File: config.mk
export PLATFORM = asap7
export DESIGN_NAME = sequential_updown_counter
export DESIGN_NICKNAME = d
export VERILOG_FILES = /design/src/rtl/sequential_updown_counter.sv
export SDC_FILE = /design/constraint.sdc
export NUM_CORES = 1
export LEC_CHECK = 0
export BUFFER_PORTS_ARGS = -buffer_cell BUFx2_ASAP7_75t_R
export CORE_MARGIN = 1.5
export CORE_UTILIZATION = 35
export CORNER = BC
export CTS_CLUSTER_DIAMETER = 25
export DETAILED_ROUTE_END_ITERATION = 8
export HOLD_SLACK_MARGIN = 6.0
export PLACE_DENSITY = 0.58
export SYNTH_ARGS = -nofsm -noshare
export SYNTH_HDL_FRONTEND = slang
export SYNTH_SLANG_ARGS = --single-unit
File: constraint.sdc
# times in ps, capacitances in fF
create_clock -name clk -period 530 [get_ports clk]
set_clock_uncertainty 5 [all_clocks]
set_input_delay 79.5 -clock clk [delete_from_list [all_inputs] [get_ports clk]]
set_output_delay 79.5 -clock clk [all_outputs]
set_load 5 [all_outputs]
File: src/rtl/sequential_updown_counter.sv
// Prescaled up/down counter with wrap/saturate/one-shot terminal handling.
// Optional status overlay on io_out[15:14] when SEQ_STATUS_EN is defined.
//
// state | meaning
// RUN   | counting: prescaler advances and ticks step the counter while en=1
// DONE  | one-shot terminal reached: counter and prescaler frozen until load/rst
module sequential_updown_counter #(
   parameter int CTR_WIDTH = 16,
   parameter int PRESCALE  = 10
) (
   input  logic        clk,
   input  logic [15:0] io_in,
   output logic [15:0] io_out,
   output logic [15:0] io_oeb
);

   localparam int PW = (PRESCALE > 0) ? PRESCALE : 1;
   localparam logic [CTR_WIDTH-1:0] CTR_MAX = '1;

   typedef enum logic {
      RUN  = 1'b0,
      DONE = 1'b1
   } state_t;

   state_t                 state_q, state_d;
   logic [CTR_WIDTH-1:0]   ctr_q, ctr_d;
   logic [PW-1:0]          pre_q, pre_d;
   logic                   tc_q, tc_d;

   logic                   rst, en, dir, sat, load, oneshot;
   logic [CTR_WIDTH-1:0]   load_val;
   logic [PW-1:0]          pre_inc;
   logic                   tick, term;
   logic [1:0]             unused_io;

   assign rst       = io_in[0];
   assign en        = io_in[1];
   assign dir       = io_in[2];
   assign sat       = io_in[3];
   assign load      = io_in[4];
   assign oneshot   = io_in[5];
   assign unused_io = io_in[7:6];
   assign load_val  = CTR_WIDTH'(io_in[15:8]);

   // With no prescaler every enabled cycle is a tick and pre_q stays at zero.
   assign pre_inc = (PRESCALE == 0) ? '0 : pre_q + 1'b1;
   assign tick    = (PRESCALE == 0) ? 1'b1 : (pre_q == '1);
   assign term    = dir ? (ctr_q == '0) : (ctr_q == CTR_MAX);

   always_comb begin
      ctr_d   = ctr_q;
      pre_d   = pre_q;
      tc_d    = tc_q;
      state_d = state_q;
      if (load) begin
         ctr_d   = load_val;
         pre_d   = '0;
         tc_d    = 1'b0;
         state_d = RUN;
      end else if (en && (state_q == RUN)) begin
         pre_d = pre_inc;
         if (tick) begin
            if (term) begin
               tc_d = 1'b1;
               if (oneshot) begin
                  state_d = DONE;
               end else if (!sat) begin
                  ctr_d = dir ? CTR_MAX : '0;
               end
            end else begin
               ctr_d = dir ? (ctr_q - 1'b1) : (ctr_q + 1'b1);
            end
         end
      end
   end

   always_ff @(posedge clk) begin
      if (rst) begin
         ctr_q   <= '0;
         pre_q   <= '0;
         tc_q    <= 1'b0;
         state_q <= RUN;
      end else begin
         ctr_q   <= ctr_d;
         pre_q   <= pre_d;
         tc_q    <= tc_d;
         state_q <= state_d;
      end
   end

   assign io_oeb = 16'hFFFF;

`ifdef SEQ_STATUS_EN
   logic [15:0] ctr_ext;
   assign ctr_ext = 16'(ctr_q);
   assign io_out  = {tc_q, (state_q == DONE), ctr_ext[13:0]};
`else
   logic unused_tc;
   assign unused_tc = tc_q;
   assign io_out    = 16'(ctr_q);
`endif

endmodule
# Word-level counts from Yosys, hierarchy flattened
# Cells that the tools add are included.
word_totals:
  input_bits: 17
  register_bits: 27
  latch_bits: 0
  romBits: 0
  mem_count: 0
  mem_bits_rw: 0
classes:
  magnitude_cmp: 0
  reduce_logical: 8
  n_mul: 0
  shifts: 0
  n_addsub: 3
  muxes: 9
  n_bitwise: 1
  div: 0
  n_eq_ne: 6
ops:
  columns: ["op", "n"]
  rows:
  - ["two-way mux 16 bit", 5]
  - ["two-way mux 8 bit", 3]
  - ["adder 16 x 1 -> 16 bit (second input constant)", 1]
  - ["equality test 16 bit (second input constant)", 1]
  - ["logical NOT 16 bit", 1]
  - ["subtractor 16 x 1 -> 16 bit (second input constant)", 1]
  - ["AND reduction 4 bit", 3]
  - ["adder 10 x 1 -> 10 bit (second input constant)", 1]
  - ["equality test 10 bit (second input constant)", 1]
  - ["!= test 3 bit (second input constant)", 2]
  - ["!= test 2 bit (second input constant)", 2]
  - ["nonzero test 2 bit", 2]
  - ["OR reduction 2 bit", 1]
  - ["logical AND 1 bit", 1]
  - ["two-way mux 1 bit", 1]
  - ["NOT 1 bit", 1]

# Depth between registers and ports, before layout
# Gate-level depths: netlist of run 1.
depth:
  depth_word: 7
  depth_mapped: 9

# Least setup slack after synthesis of run 1
# No wires, ideal clock.
synth_path:
  kind: "reg2reg"
  start: "register ctr_q[0] (netlist: io_out[0])"
  end: "register ctr_q[6] (netlist: io_out[6])"
  slack_ps: 250.2
  t_arrival_ps: 265.6
  path_stages_with_launch: 10
  cell_sequence: "DFFHQNx1 > BUFx2 > INVx1 > FAx1 > AND4x1 > OR2x2 > AND2x2 > XNOR2x2 > OR3x1 > AO32x1"
synth_between:
  elab_chain_len: 6
  elab_cells_between_ends: 13
  cone_classes: "add/sub: 2; eq/ne: 3; mux: 6; reduce/logical: 2"
synth_lines:
  columns: ["item", "line_no", "text"]
  rows:
  - ["from (decl)", "26", "logic [CTR_WIDTH-1:0] ctr_q, ctr_d;"]
  - ["from (signal assigned)", "84", "ctr_q <= ctr_d;"]
  - ["adder 16 x 1 -> 16 bit (tied with other cells)", "71", "ctr_d = dir ? (ctr_q - 1'b1) : (ctr_q + 1'b1);"]
  - ["two-way mux 16 bit or two-way mux 1 bit (tied branches)", "71, 48", null]
  - ["two-way mux 16 bit", "63", "if (term) begin"]
  - ["two-way mux 8 bit", "62", "if (tick) begin"]
  - ["two-way mux 8 bit", "60", "end else if (en && (state_q == RUN)) begin"]
  - ["two-way mux 8 bit", "55", "if (load) begin"]
# Several ways; a longest one is shown, not always the timed one. The select of a mux whose other input is x is not followed.
# A chain may end at the register's enable or synchronous reset.

# Worst setup path in the final report of run 1
layout_path:
  start: "register ctr_q[0] (netlist: io_out[0])"
  end: "register ctr_q[10] (netlist: io_out[10])"
layout_between:
  elab_chain_len: 4
  elab_cells_between_ends: 10
  cone_classes: "add/sub: 2; eq/ne: 3; mux: 3; reduce/logical: 2"
layout_lines:
  columns: ["item"]
  rows:
  - ["branches (longest 4 deep; another with adder 16 x 1 -> 16 bit)"]
# Parallel ways; which one is timed is not known.

==> run metrics, run 1 <==
post-CTS setup buffer count=0; Hold Crit Class=flip-flop to flip-flop; WL final=691 µm; Pins Over Slew Limit=0; Layout area overhead=7.46%; Mapped Cells=271; setup violators final=0; Lkg Pwr=21.1 nW; FF/Latch Area=7.87 µm²; Power Dens Cells=4970 nW/µm²; CP startpoint kind=flip-flop; Final nets=303; Initial Util=0.365; critical path class=flip-flop to flip-flop; Adder-Cell Fraction of Synth Area=0.00645; routed vias=2377; crit-path max FO=11; total power=0.169 mW; CTS tree=done; max incr delay on CP=73 ps; Fin Setup TNS=0 ps; die area=156 µm²; vias in the first global route=2216; slowest cell on the critical path=DFFHQNx1; total congestion overflow=0; worst slew pin tran=135 ps; Synth top area share=0.249; Max-slew headroom=0.578; Gate power share=0.279; clock buffer count from CTS=3; first-pass GRT wire length=1080 µm; most frequent cells in the layout=BUFx2 (33), DFFHQNx1 (27), INVx1 (23); fillers=444; ys async rst share=0; die height=12.5 µm; share of layout cells above drive strength 1=0.317; Peak VDD IR=0.00125 V; commonest non-fill, non-tap cell in the layout=BUFx2; Ys Warns=1; total track usage=0.0536; Synth area leader=DFFHQNx1; worst skew pair latency=41 ps; complex-gate fraction of the synthesized area=0.191; largest family of logic cells by synthesized area=simple AND/OR/NAND/NOR gates; setup ws final=234 ps; switch share=0.353; register area share after synthesis=0.249; Clock Path Buffers=2; post-synthesis simple-gate area fraction=0.355; Resized cells post-CTS=0; CTS H-tree lvls=1; input/output buffers=30; final worst-path cycle share=0.559; DP HPWL=517 µm; Clock power frac=0.228; ys flop type=DFFHQNx1; sw power=0.0597 mW; drt drc=0; post-synthesis cell area=31.6 µm²; num ports=49; f_max=3380 MHz; starting DRC count in detailed routing=75; pre-CTS setup slack=201 ps; Pint=0.109 mW; register share of total power=0.493; Critical Path Sink Type=flip-flop; vias per cell=6.75; Row Count=34; clock-pin slew on the worst setup and hold paths=41 ps; Post-DRT Antenna Nets=0; final hold viol count=0; # diodes=0; Core Area=86.8 µm²; Die W=12.5 µm; CP Data Arrival Time=323 ps; RSZ-0062 raised after global routing=false; clock tree sinks=27; status=completed; crit path cell chain=INVx1 -> FAx1 -> AND4x1 -> OR2x2 -> AND4x1 -> OA211x2 -> XNOR2x1 -> AND2x2; DR WL/cell=1.96 µm; CTS root buf=BUFx2; cts hold-fix bufs=0; XOR/XNOR Fraction of Synth Area=0.0770; min Tclk post-route=296 ps; largest net degree at the start of global routing=24; Netlist cell types=35; Crit path top cell by count=AND4x1; Final Util=0.392; Required @ worst endpoint=557 ps; max_cap viols=0; Initial DRT Pass Iterations=3; area occupied by multi-input gates=19.9 µm²; flops & latches, synth=27; largest cells by area after synthesis=DFFHQNx1 (25%), BUFx2 (6.9%), AND4x1 (5.5%); GPL Wtd Cong=0.559; syn_area_per_cell=0.117 µm²
[final timing paths]
kind | to | slack (ps) | startpoint | cells after the start
worst max-delay path | io_out[10] | 234 | io_out[0] | 8
worst min-delay path | pre_q[9] | 38 | pre_q[9] | 1
worst max register to register | io_out[10] | 234 | io_out[0] | 8
worst min register to register | pre_q[9] | 38 | pre_q[9] | 1
[synthesized netlist by cell type (4+ instances only)]
cell / number
OR4x1: 12
AND3x1: 15
DFFHQNx1: 27
BUFx3: 4
AND4x1: 17
OA21x2: 9
NOR2x1: 8
OR3x1: 11
AO21x1: 9
BUFx2: 30
NAND2x1: 16
INVx1: 23
AOI21x1: 5
XOR2x2: 4
XNOR2x2: 9
AND2x2: 12
AND5x1: 5
AOI211x1: 4
OAI21x1: 9
OA211x2: 7
OR2x2: 13
[flip-flops by register name (all words and copies together), names as in the netlist]
signal,flops
pre_q,10
state_q,1
io_out,16
[metal layers]
layer,wire [µm],track usage,share of wire
M2,265,0.121,0.38
M3,340,0.109,0.49
M4,47,0.00959,0.068
M5,37,0.0200,0.054
M6,0,0,0
M7,0,0,0
[critical path, delay by kind of cell, from the launching register on]
family / cells / cell delay (ps)
AO/OA/AOI/OAI: 1 / 22
XOR/XNOR: 1 / 16
buffers and inverters: 1 / 28
adder cells (fa/ha/maj): 1 / 56
flip-flops: 1 / 73
AND/OR/NAND/NOR: 4 / 85
[kinds of logic after synthesis]
family,after synthesis
XOR/XNOR,15
other,1
AND/OR/NAND/NOR,117
adder cells (fa/ha/maj),1
buffers and inverters,59
flip-flops,27
AO/OA/AOI/OAI,51
[layout make-up]
type / instances / area share
multi-input cells: 184 / 0.586
flip-flops and latches: 27 / 0.232
repair buffers: 30 / 0.0643
well taps: 68 / 0.0583
inverters: 23 / 0.0296
tie cells: 16 / 0.0206
clock buffers: 3 / 0.00643
clock inverters: 1 / 0.00343
[power groups by stage]
stage	registers [mW]	clock network, mW	logic [mW]
2_1_floorplan	0.0822	0	0.0477
3_3_place_gp	0.0861	0	0.0469
3_5_place_dp	0.0861	0	0.0469
4_1_cts	0.0833	0.0390	0.0471
5_1_grt	0.0837	0.0414	0.0491
6_report	0.0833	0.0385	0.0472
[stage by stage]
stage               instances  hold slack (ps)  area, µm²
detailed placement        348             34.7       33.7
CTS                       352             37.9       34.0
global route              352             40.1       34.0
finish                    352             38.0       34.0
global placement          348             35.0       33.7
floorplan                 286             33.2       32.3
Note: power is estimated with default switching activity, not from simulation.
==> inputs of run 2 (changes only) <==
==> constraint.sdc (replaced) <==
# times in ps, capacitances in fF
create_clock -name clk -period 290 [get_ports clk]
set_clock_uncertainty 5 [all_clocks]
set_input_delay 43.5 -clock clk [delete_from_list [all_inputs] [get_ports clk]]
set_output_delay 43.5 -clock clk [all_outputs]
set_load 5 [all_outputs]
==> run 2 against run 1 <==
- flip-flop and latch count did not move
- non-clock buffer count rose by 20
- combinational power rose by 110%
- register-to-register slack got worse by 200 ps
- final cell count rose by 5.7%
- clock-buffer cell count did not move
- sequential share of layout area fell by 1.1 points
- die area did not move
- critical path depth fell by 2
- global-route usage rose by 0.072 points
- critical endpoint is now io_out[12]
- highest routed layer unchanged
==> run metrics, run 2 (synthesis results as in run 1) <==
max incr delay on CP=53 ps (-20 ps); routed vias=2478 (+4.2%); min Tclk post-route=255 ps (-41.0 ps); f_max=3920 MHz (+16%); DP HPWL=554 µm (+7.1%); Crit path top cell by count=OAI21x1; share of layout cells above drive strength 1=0.362 (+0.0449); die height=12.5 µm (unchanged); Power Dens Cells=8840 nW/µm² (+78%); status=completed; crit-path max FO=9 (-2); slowest cell on the critical path=DFFHQNx1; Initial Util=0.365 (unchanged); most frequent cells in the layout=BUFx2 (35), DFFHQNx1 (27), INVx1 (23); CP Data Arrival Time=281 ps (-42 ps); Required @ worst endpoint=316 ps (-241 ps); DR WL/cell=1.89 µm (-3.6%); fillers=476 (+7.2%); setup violators final=0 (unchanged); CTS tree=done; crit path cell chain=OR3x1 -> OR4x1 -> NOR2x1 -> OAI21x1 -> OAI21x1 -> AND3x1; Final Util=0.412 (+0.0198); CP startpoint=pre_q[1]; hold depth=2 (+1); input/output buffers=30 (unchanged); CP startpoint kind=flip-flop; vias in the first global route=2310 (+4.2%); CTS root buf=BUFx2; sw power=0.112 mW (+87%); Gate power share=0.313 (+0.034); total power=0.316 mW (+87%); Clock power frac=0.228 (about the same); die area=156 µm² (unchanged); Die W=12.5 µm (unchanged); clock-pin slew on the worst setup and hold paths=43 ps (+2 ps); Core Area=86.8 µm² (unchanged); slack of the worst reg-to-reg path=35 ps (-199 ps); FF-to-FF Start=pre_q[1]; first-pass GRT wire length=1100 µm (+1.7%); max_cap viols=0 (unchanged); clock buffer count from CTS=3 (unchanged); Fin Setup TNS=0 ps (unchanged); Peak VDD IR=0.00248 V (+98%); Layout area overhead=12.9%; Pint=0.204 mW (+87%); CTS H-tree lvls=1 (unchanged); RSZ-0062 raised after global routing=false; GPL Wtd Cong=0.544 (-2.6%); Worst R2R End=io_out[12]; Final nets=323 (+6.6%); startpoint of the worst hold path=io_in[13]; vias per cell=6.66 (-1.4%); WL final=704 µm (+1.9%); Max-slew headroom=0.744 (+0.166); register share of total power=0.459 (-0.034); Post-DRT Antenna Nets=0 (unchanged); pre-CTS setup slack=26.0 ps (-175 ps); final worst-path cycle share=0.880 (+0.321); Lkg Pwr=23.2 nW (+10%); # diodes=0 (unchanged); Clock Path Buffers=2 (unchanged); Critical Path Sink Type=flip-flop; Row Count=34 (unchanged); Pins Over Slew Limit=0 (unchanged); Hold Crit Class=primary input to flip-flop; switch share=0.354 (+0.000537); final hold viol count=0 (unchanged); Hold Worst Slack=7.53 ps (-30.5 ps); commonest non-fill, non-tap cell in the layout=BUFx2; drt drc=0 (unchanged); worst slew pin tran=82.0 ps (-53.2 ps); worst skew pair latency=43 ps (about the same); critical path class=flip-flop to flip-flop; post-CTS setup buffer count=0 (unchanged); max FFs per register=16 (unchanged); FF-to-FF path depth=6 (-2); Critical Path End=io_out[12]; largest net degree at the start of global routing=20 (-17%); total congestion overflow=0 (unchanged); Initial DRT Pass Iterations=4 (+1); clock tree sinks=27 (unchanged); setup ws final=34.9 ps (-199 ps); num ports=49 (unchanged); total track usage=0.0543 (+0.000724); starting DRC count in detailed routing=56 (-25%)
## run 2: cell count changes in the layout (fill, tap and decap cells not counted), sizes merged
cell	change
BUF	+20
## run 2: how the worst min path moves through the flow
stage	endpoint	slack [ps]
final	io_out[5]	8
after global routing	io_out[5]	7
after CTS	io_out[6]	6
after detailed placement	pre_q[9]	35
after global placement	pre_q[9]	35
after floorplan	pre_q[9]	33
## run 2: power by group through the flow
| stage | clock network [mW] | logic [mW] | registers [mW] |
|---|---|---|---|
| after global routing | 0.0756 | 0.103 | 0.145 |
| after CTS | 0.0717 | 0.0985 | 0.145 |
| after floorplan | 0 | 0.0871 | 0.150 |
| final | 0.0719 | 0.0989 | 0.145 |
| after detailed placement | 0 | 0.0979 | 0.150 |
| after global placement | 0 | 0.0978 | 0.150 |
## run 2: metrics by stage
step	std cells	instance area, µm²
3_5_place_dp	366	35.2
2_1_floorplan	286	32.3
5_1_grt	372	35.7
4_1_cts	371	35.6
6_report	372	35.7
3_3_place_gp	366	35.2
## run 2: final cells by class
class | instances | area (µm²) | share of cell area
clock buffers | 3 | 0.219 | 0.00612
clock inverters | 1 | 0.117 | 0.00327
inverters | 23 | 1.01 | 0.0282
multi-input cells | 184 | 19.9 | 0.558
flip-flops and latches | 27 | 7.87 | 0.220
well taps | 68 | 1.98 | 0.0555
tie cells | 16 | 0.700 | 0.0196
repair buffers | 50 | 3.91 | 0.109
## run 2: worst max-delay path, delay by kind of cell (launching register included)
| family | cells | cell delay, ps |
|---|---|---|
| flip-flops | 1 | 53 |
| AO/OA/AOI/OAI | 2 | 57 |
| AND/OR/NAND/NOR | 4 | 124 |
## run 2: timing repair
item	4_1_cts	5_1_grt
hold buffers	1	1
gates resized for setup	0	0
endpoints found under the hold margin	1	1
## run 2: routing by layer
layer / vias up / wire (µm) / track usage
M7: - / 0 / 0
M6: 0 / 0 / 0
M5: 0 / 42 / 0.0205
M4: 40 / 47 / 0.0106
M3: 156 / 342 / 0.112
M2: 1297 / 272 / 0.119
M1: 985 / - / -
==> inputs of run 3 (changes only) <==
--- a/config.mk
+++ b/config.mk
@@ -6,10 +6,11 @@
 export NUM_CORES = 1
 export LEC_CHECK = 0
 export BUFFER_PORTS_ARGS = -buffer_cell BUFx2_ASAP7_75t_R
+export CORE_ASPECT_RATIO = 0.75
 export CORE_MARGIN = 1.5
 export CORE_UTILIZATION = 35
 export CORNER = BC
-export CTS_CLUSTER_DIAMETER = 25
+export CTS_CLUSTER_DIAMETER = 40
 export DETAILED_ROUTE_END_ITERATION = 8
 export HOLD_SLACK_MARGIN = 6.0
 export PLACE_DENSITY = 0.58
==> run 3 against run 2 <==
- clock power up 4.9%
- total power up 1.2%
- worst setup slack worse by 5.5 ps
- final cell count down 2.2%
- largest cell class unchanged
- cell area down 0.49%
- non-clock buffer count unchanged
- register-to-register slack worse by 5 ps
- utilization down 1.1 points
- clock-buffer cell count up 1
- flip-flop and latch count unchanged
- hold slack better by 0.83 ps
- critical endpoint is now io_out[6]
- highest routed layer unchanged
- routed wire length up 5.3%
==> run metrics, run 3 (synthesis results as in run 1) <==
setup violators final=0 (unchanged); sw power=0.105 mW (-6.3%); Crit path top cell by count=OR3x1; critical path class=flip-flop to flip-flop; Hold Crit Class=primary input to flip-flop; Resized cells post-CTS=0 (unchanged); FF-to-FF Start=pre_q[1]; Post-DRT Antenna Nets=0 (unchanged); status=completed; crit path cell chain=OR3x1 -> OR4x1 -> NOR2x1 -> OAI21x1 -> OR3x1 -> AO32x1; Top Family by Delay on Critical Path=simple AND/OR/NAND/NOR gates; DR WL M4=64 µm (+36%); slowest cell on the critical path=DFFHQNx1; Die W=14.0 µm (+12%); # diodes=0 (unchanged); GPL Wtd Cong=0.537 (-1.3%); CP startpoint kind=flip-flop; Clock power frac=0.236 (+0.008); Lkg Pwr=23.3 nW (about the same); vias in the first global route=2216 (-4.1%); worst skew pair latency=42 ps (about the same); min Tclk post-route=261 ps (+5.47 ps); Worst R2R End=io_out[6]; Fin Setup TNS=0 ps (unchanged); first-pass GRT wire length=1160 µm (+5.5%); die area=157 µm² (+0.39%); total power=0.320 mW (+1.2%); most frequent cells in the layout=BUFx2 (32), DFFHQNx1 (27), INVx1 (23); WL final=741 µm (+5.3%); share of layout cells above drive strength 1=0.362 (unchanged); final hold viol count=0 (unchanged); starting DRC count in detailed routing=51 (-8.9%); max_cap viols=0 (unchanged); clock-pin slew on the worst setup and hold paths=23 ps (-20 ps); Row Count=30 (-12%); register share of total power=0.454 (-0.005); max FFs per register=16 (unchanged); Initial DRT Pass Iterations=4 (unchanged); die height=11.2 µm (-10%); commonest non-fill, non-tap cell in the layout=BUFx2; Initial Util=0.356 (-0.00838); Final Util=0.400 (-0.0114); input/output buffers=30 (unchanged); Critical Path Sink Type=flip-flop; DR WL/cell=2.04 µm (+7.6%); Required @ worst endpoint=326 ps (+10 ps); DP HPWL=567 µm (+2.4%); Hold EP=io_out[6]; clock buffer count from CTS=3 (unchanged); CTS root buf=BUFx4; Final Cell Area=35.5 µm² (-0.49%); f_max=3840 MHz (-2.1%); FF-to-FF path depth=6 (unchanged); fillers=465 (-2.3%); Clock Path Buffers=2 (unchanged); crit-path max FO=9 (unchanged); worst slew pin tran=71.6 ps (-10.4 ps); largest net degree at the start of global routing=17 (-15%); M3 routed WL=307 µm (-10%); Power Dens Cells=8990 nW/µm² (+1.7%); switch share=0.328 (-0.0261); Gate power share=0.310 (-0.003); max incr delay on CP=49 ps (-4 ps); hold depth=2 (unchanged); CP Data Arrival Time=297 ps (+15 ps); Pins Over Slew Limit=0 (unchanged); Final nets=323 (unchanged); Pint=0.215 mW (+5.3%); Max-slew headroom=0.776 (+0.0325); total track usage=0.0566 (+0.00233); M2 WL=351 µm (+29%); Layout area overhead=12.3%; CP bufs+invs=0 (unchanged); num ports=49 (unchanged); RSZ-0062 raised after global routing=false; placed cell area=35.1 µm² (-0.41%); clock tree sinks=27 (unchanged); CTS tree=done; final worst-path cycle share=0.898 (+0.0189); slack of the worst reg-to-reg path=29 ps (-5 ps); vias per cell=6.96 (+4.5%); total congestion overflow=0 (unchanged); Core Area=88.8 µm² (+2.4%); Peak VDD IR=0.00305 V (+23%); startpoint of the worst hold path=io_in[14]; drt drc=0 (unchanged); Top Layer Used=M5; routed vias=2535 (+2.3%); CTS H-tree lvls=1 (unchanged); Hold Worst Slack=8.35 ps (+0.826 ps)
==> run 3: changes by cell type in the layout (fill, tap and decap cells not counted), sizes merged <==
cell  previous run  this run
BUF             53        54
INV             24        23
==> run 3: power by group through the flow <==
| stage | sequential, mW | clock, mW | combinational (mW) |
|---|---|---|---|
| 5_1_grt | 0.145 | 0.0793 | 0.103 |
| 2_1_floorplan | 0.150 | 0 | 0.0871 |
| 3_3_place_gp | 0.151 | 0 | 0.0980 |
| 3_5_place_dp | 0.151 | 0 | 0.0983 |
| 4_1_cts | 0.145 | 0.0763 | 0.0988 |
| 6_report | 0.145 | 0.0754 | 0.0992 |
==> run 3: final cells by class <==
type                       count  area [µm²]  area share
tap                           60        1.75      0.0492
timing repair buffer          50        3.92       0.110
sequential                    27        7.87       0.221
tie                           16       0.700      0.0197
multi-input combinational    184        19.9       0.560
inverter                      23        1.01      0.0283
clock buffer                   4       0.379      0.0107
==> run 3: layer usage <==
metal / vias up / global-route usage
M2: 1383 / 0.152
M7: - / 0
M4: 19 / 0.0170
M6: 0 / 0
M3: 146 / 0.0964
M5: 0 / 0.0109
M1: 987 / -
==> run 3: worst max path at each step <==
stage | slack (ps) | start | depth (start not counted) | to
6_report | 29 | pre_q[1] | 6 | io_out[6]
5_1_grt | 23 | pre_q[1] | 6 | io_out[0]
4_1_cts | 31 | pre_q[1] | 6 | io_out[0]
3_5_place_dp | 28 | pre_q[1] | 6 | io_out[6]
3_3_place_gp | 31 | pre_q[1] | 6 | io_out[6]
2_1_floorplan | 10 | io_out[0] | 9 | io_out[6]
==> run 3: metrics by stage <==
step                      instances  setup WS, ps
after global routing            364          22.8
after detailed placement        359          28.1
after global placement          359          31.1
after floorplan                 286          10.2
after CTS                       364          31.1
final                           364          29.5
==> run 3: timing repair <==
action | 4_1_cts | 5_1_grt
setup buffers | 0 | 0
endpoints found under the hold margin | 1 | 0
hold buffers | 1 | 0
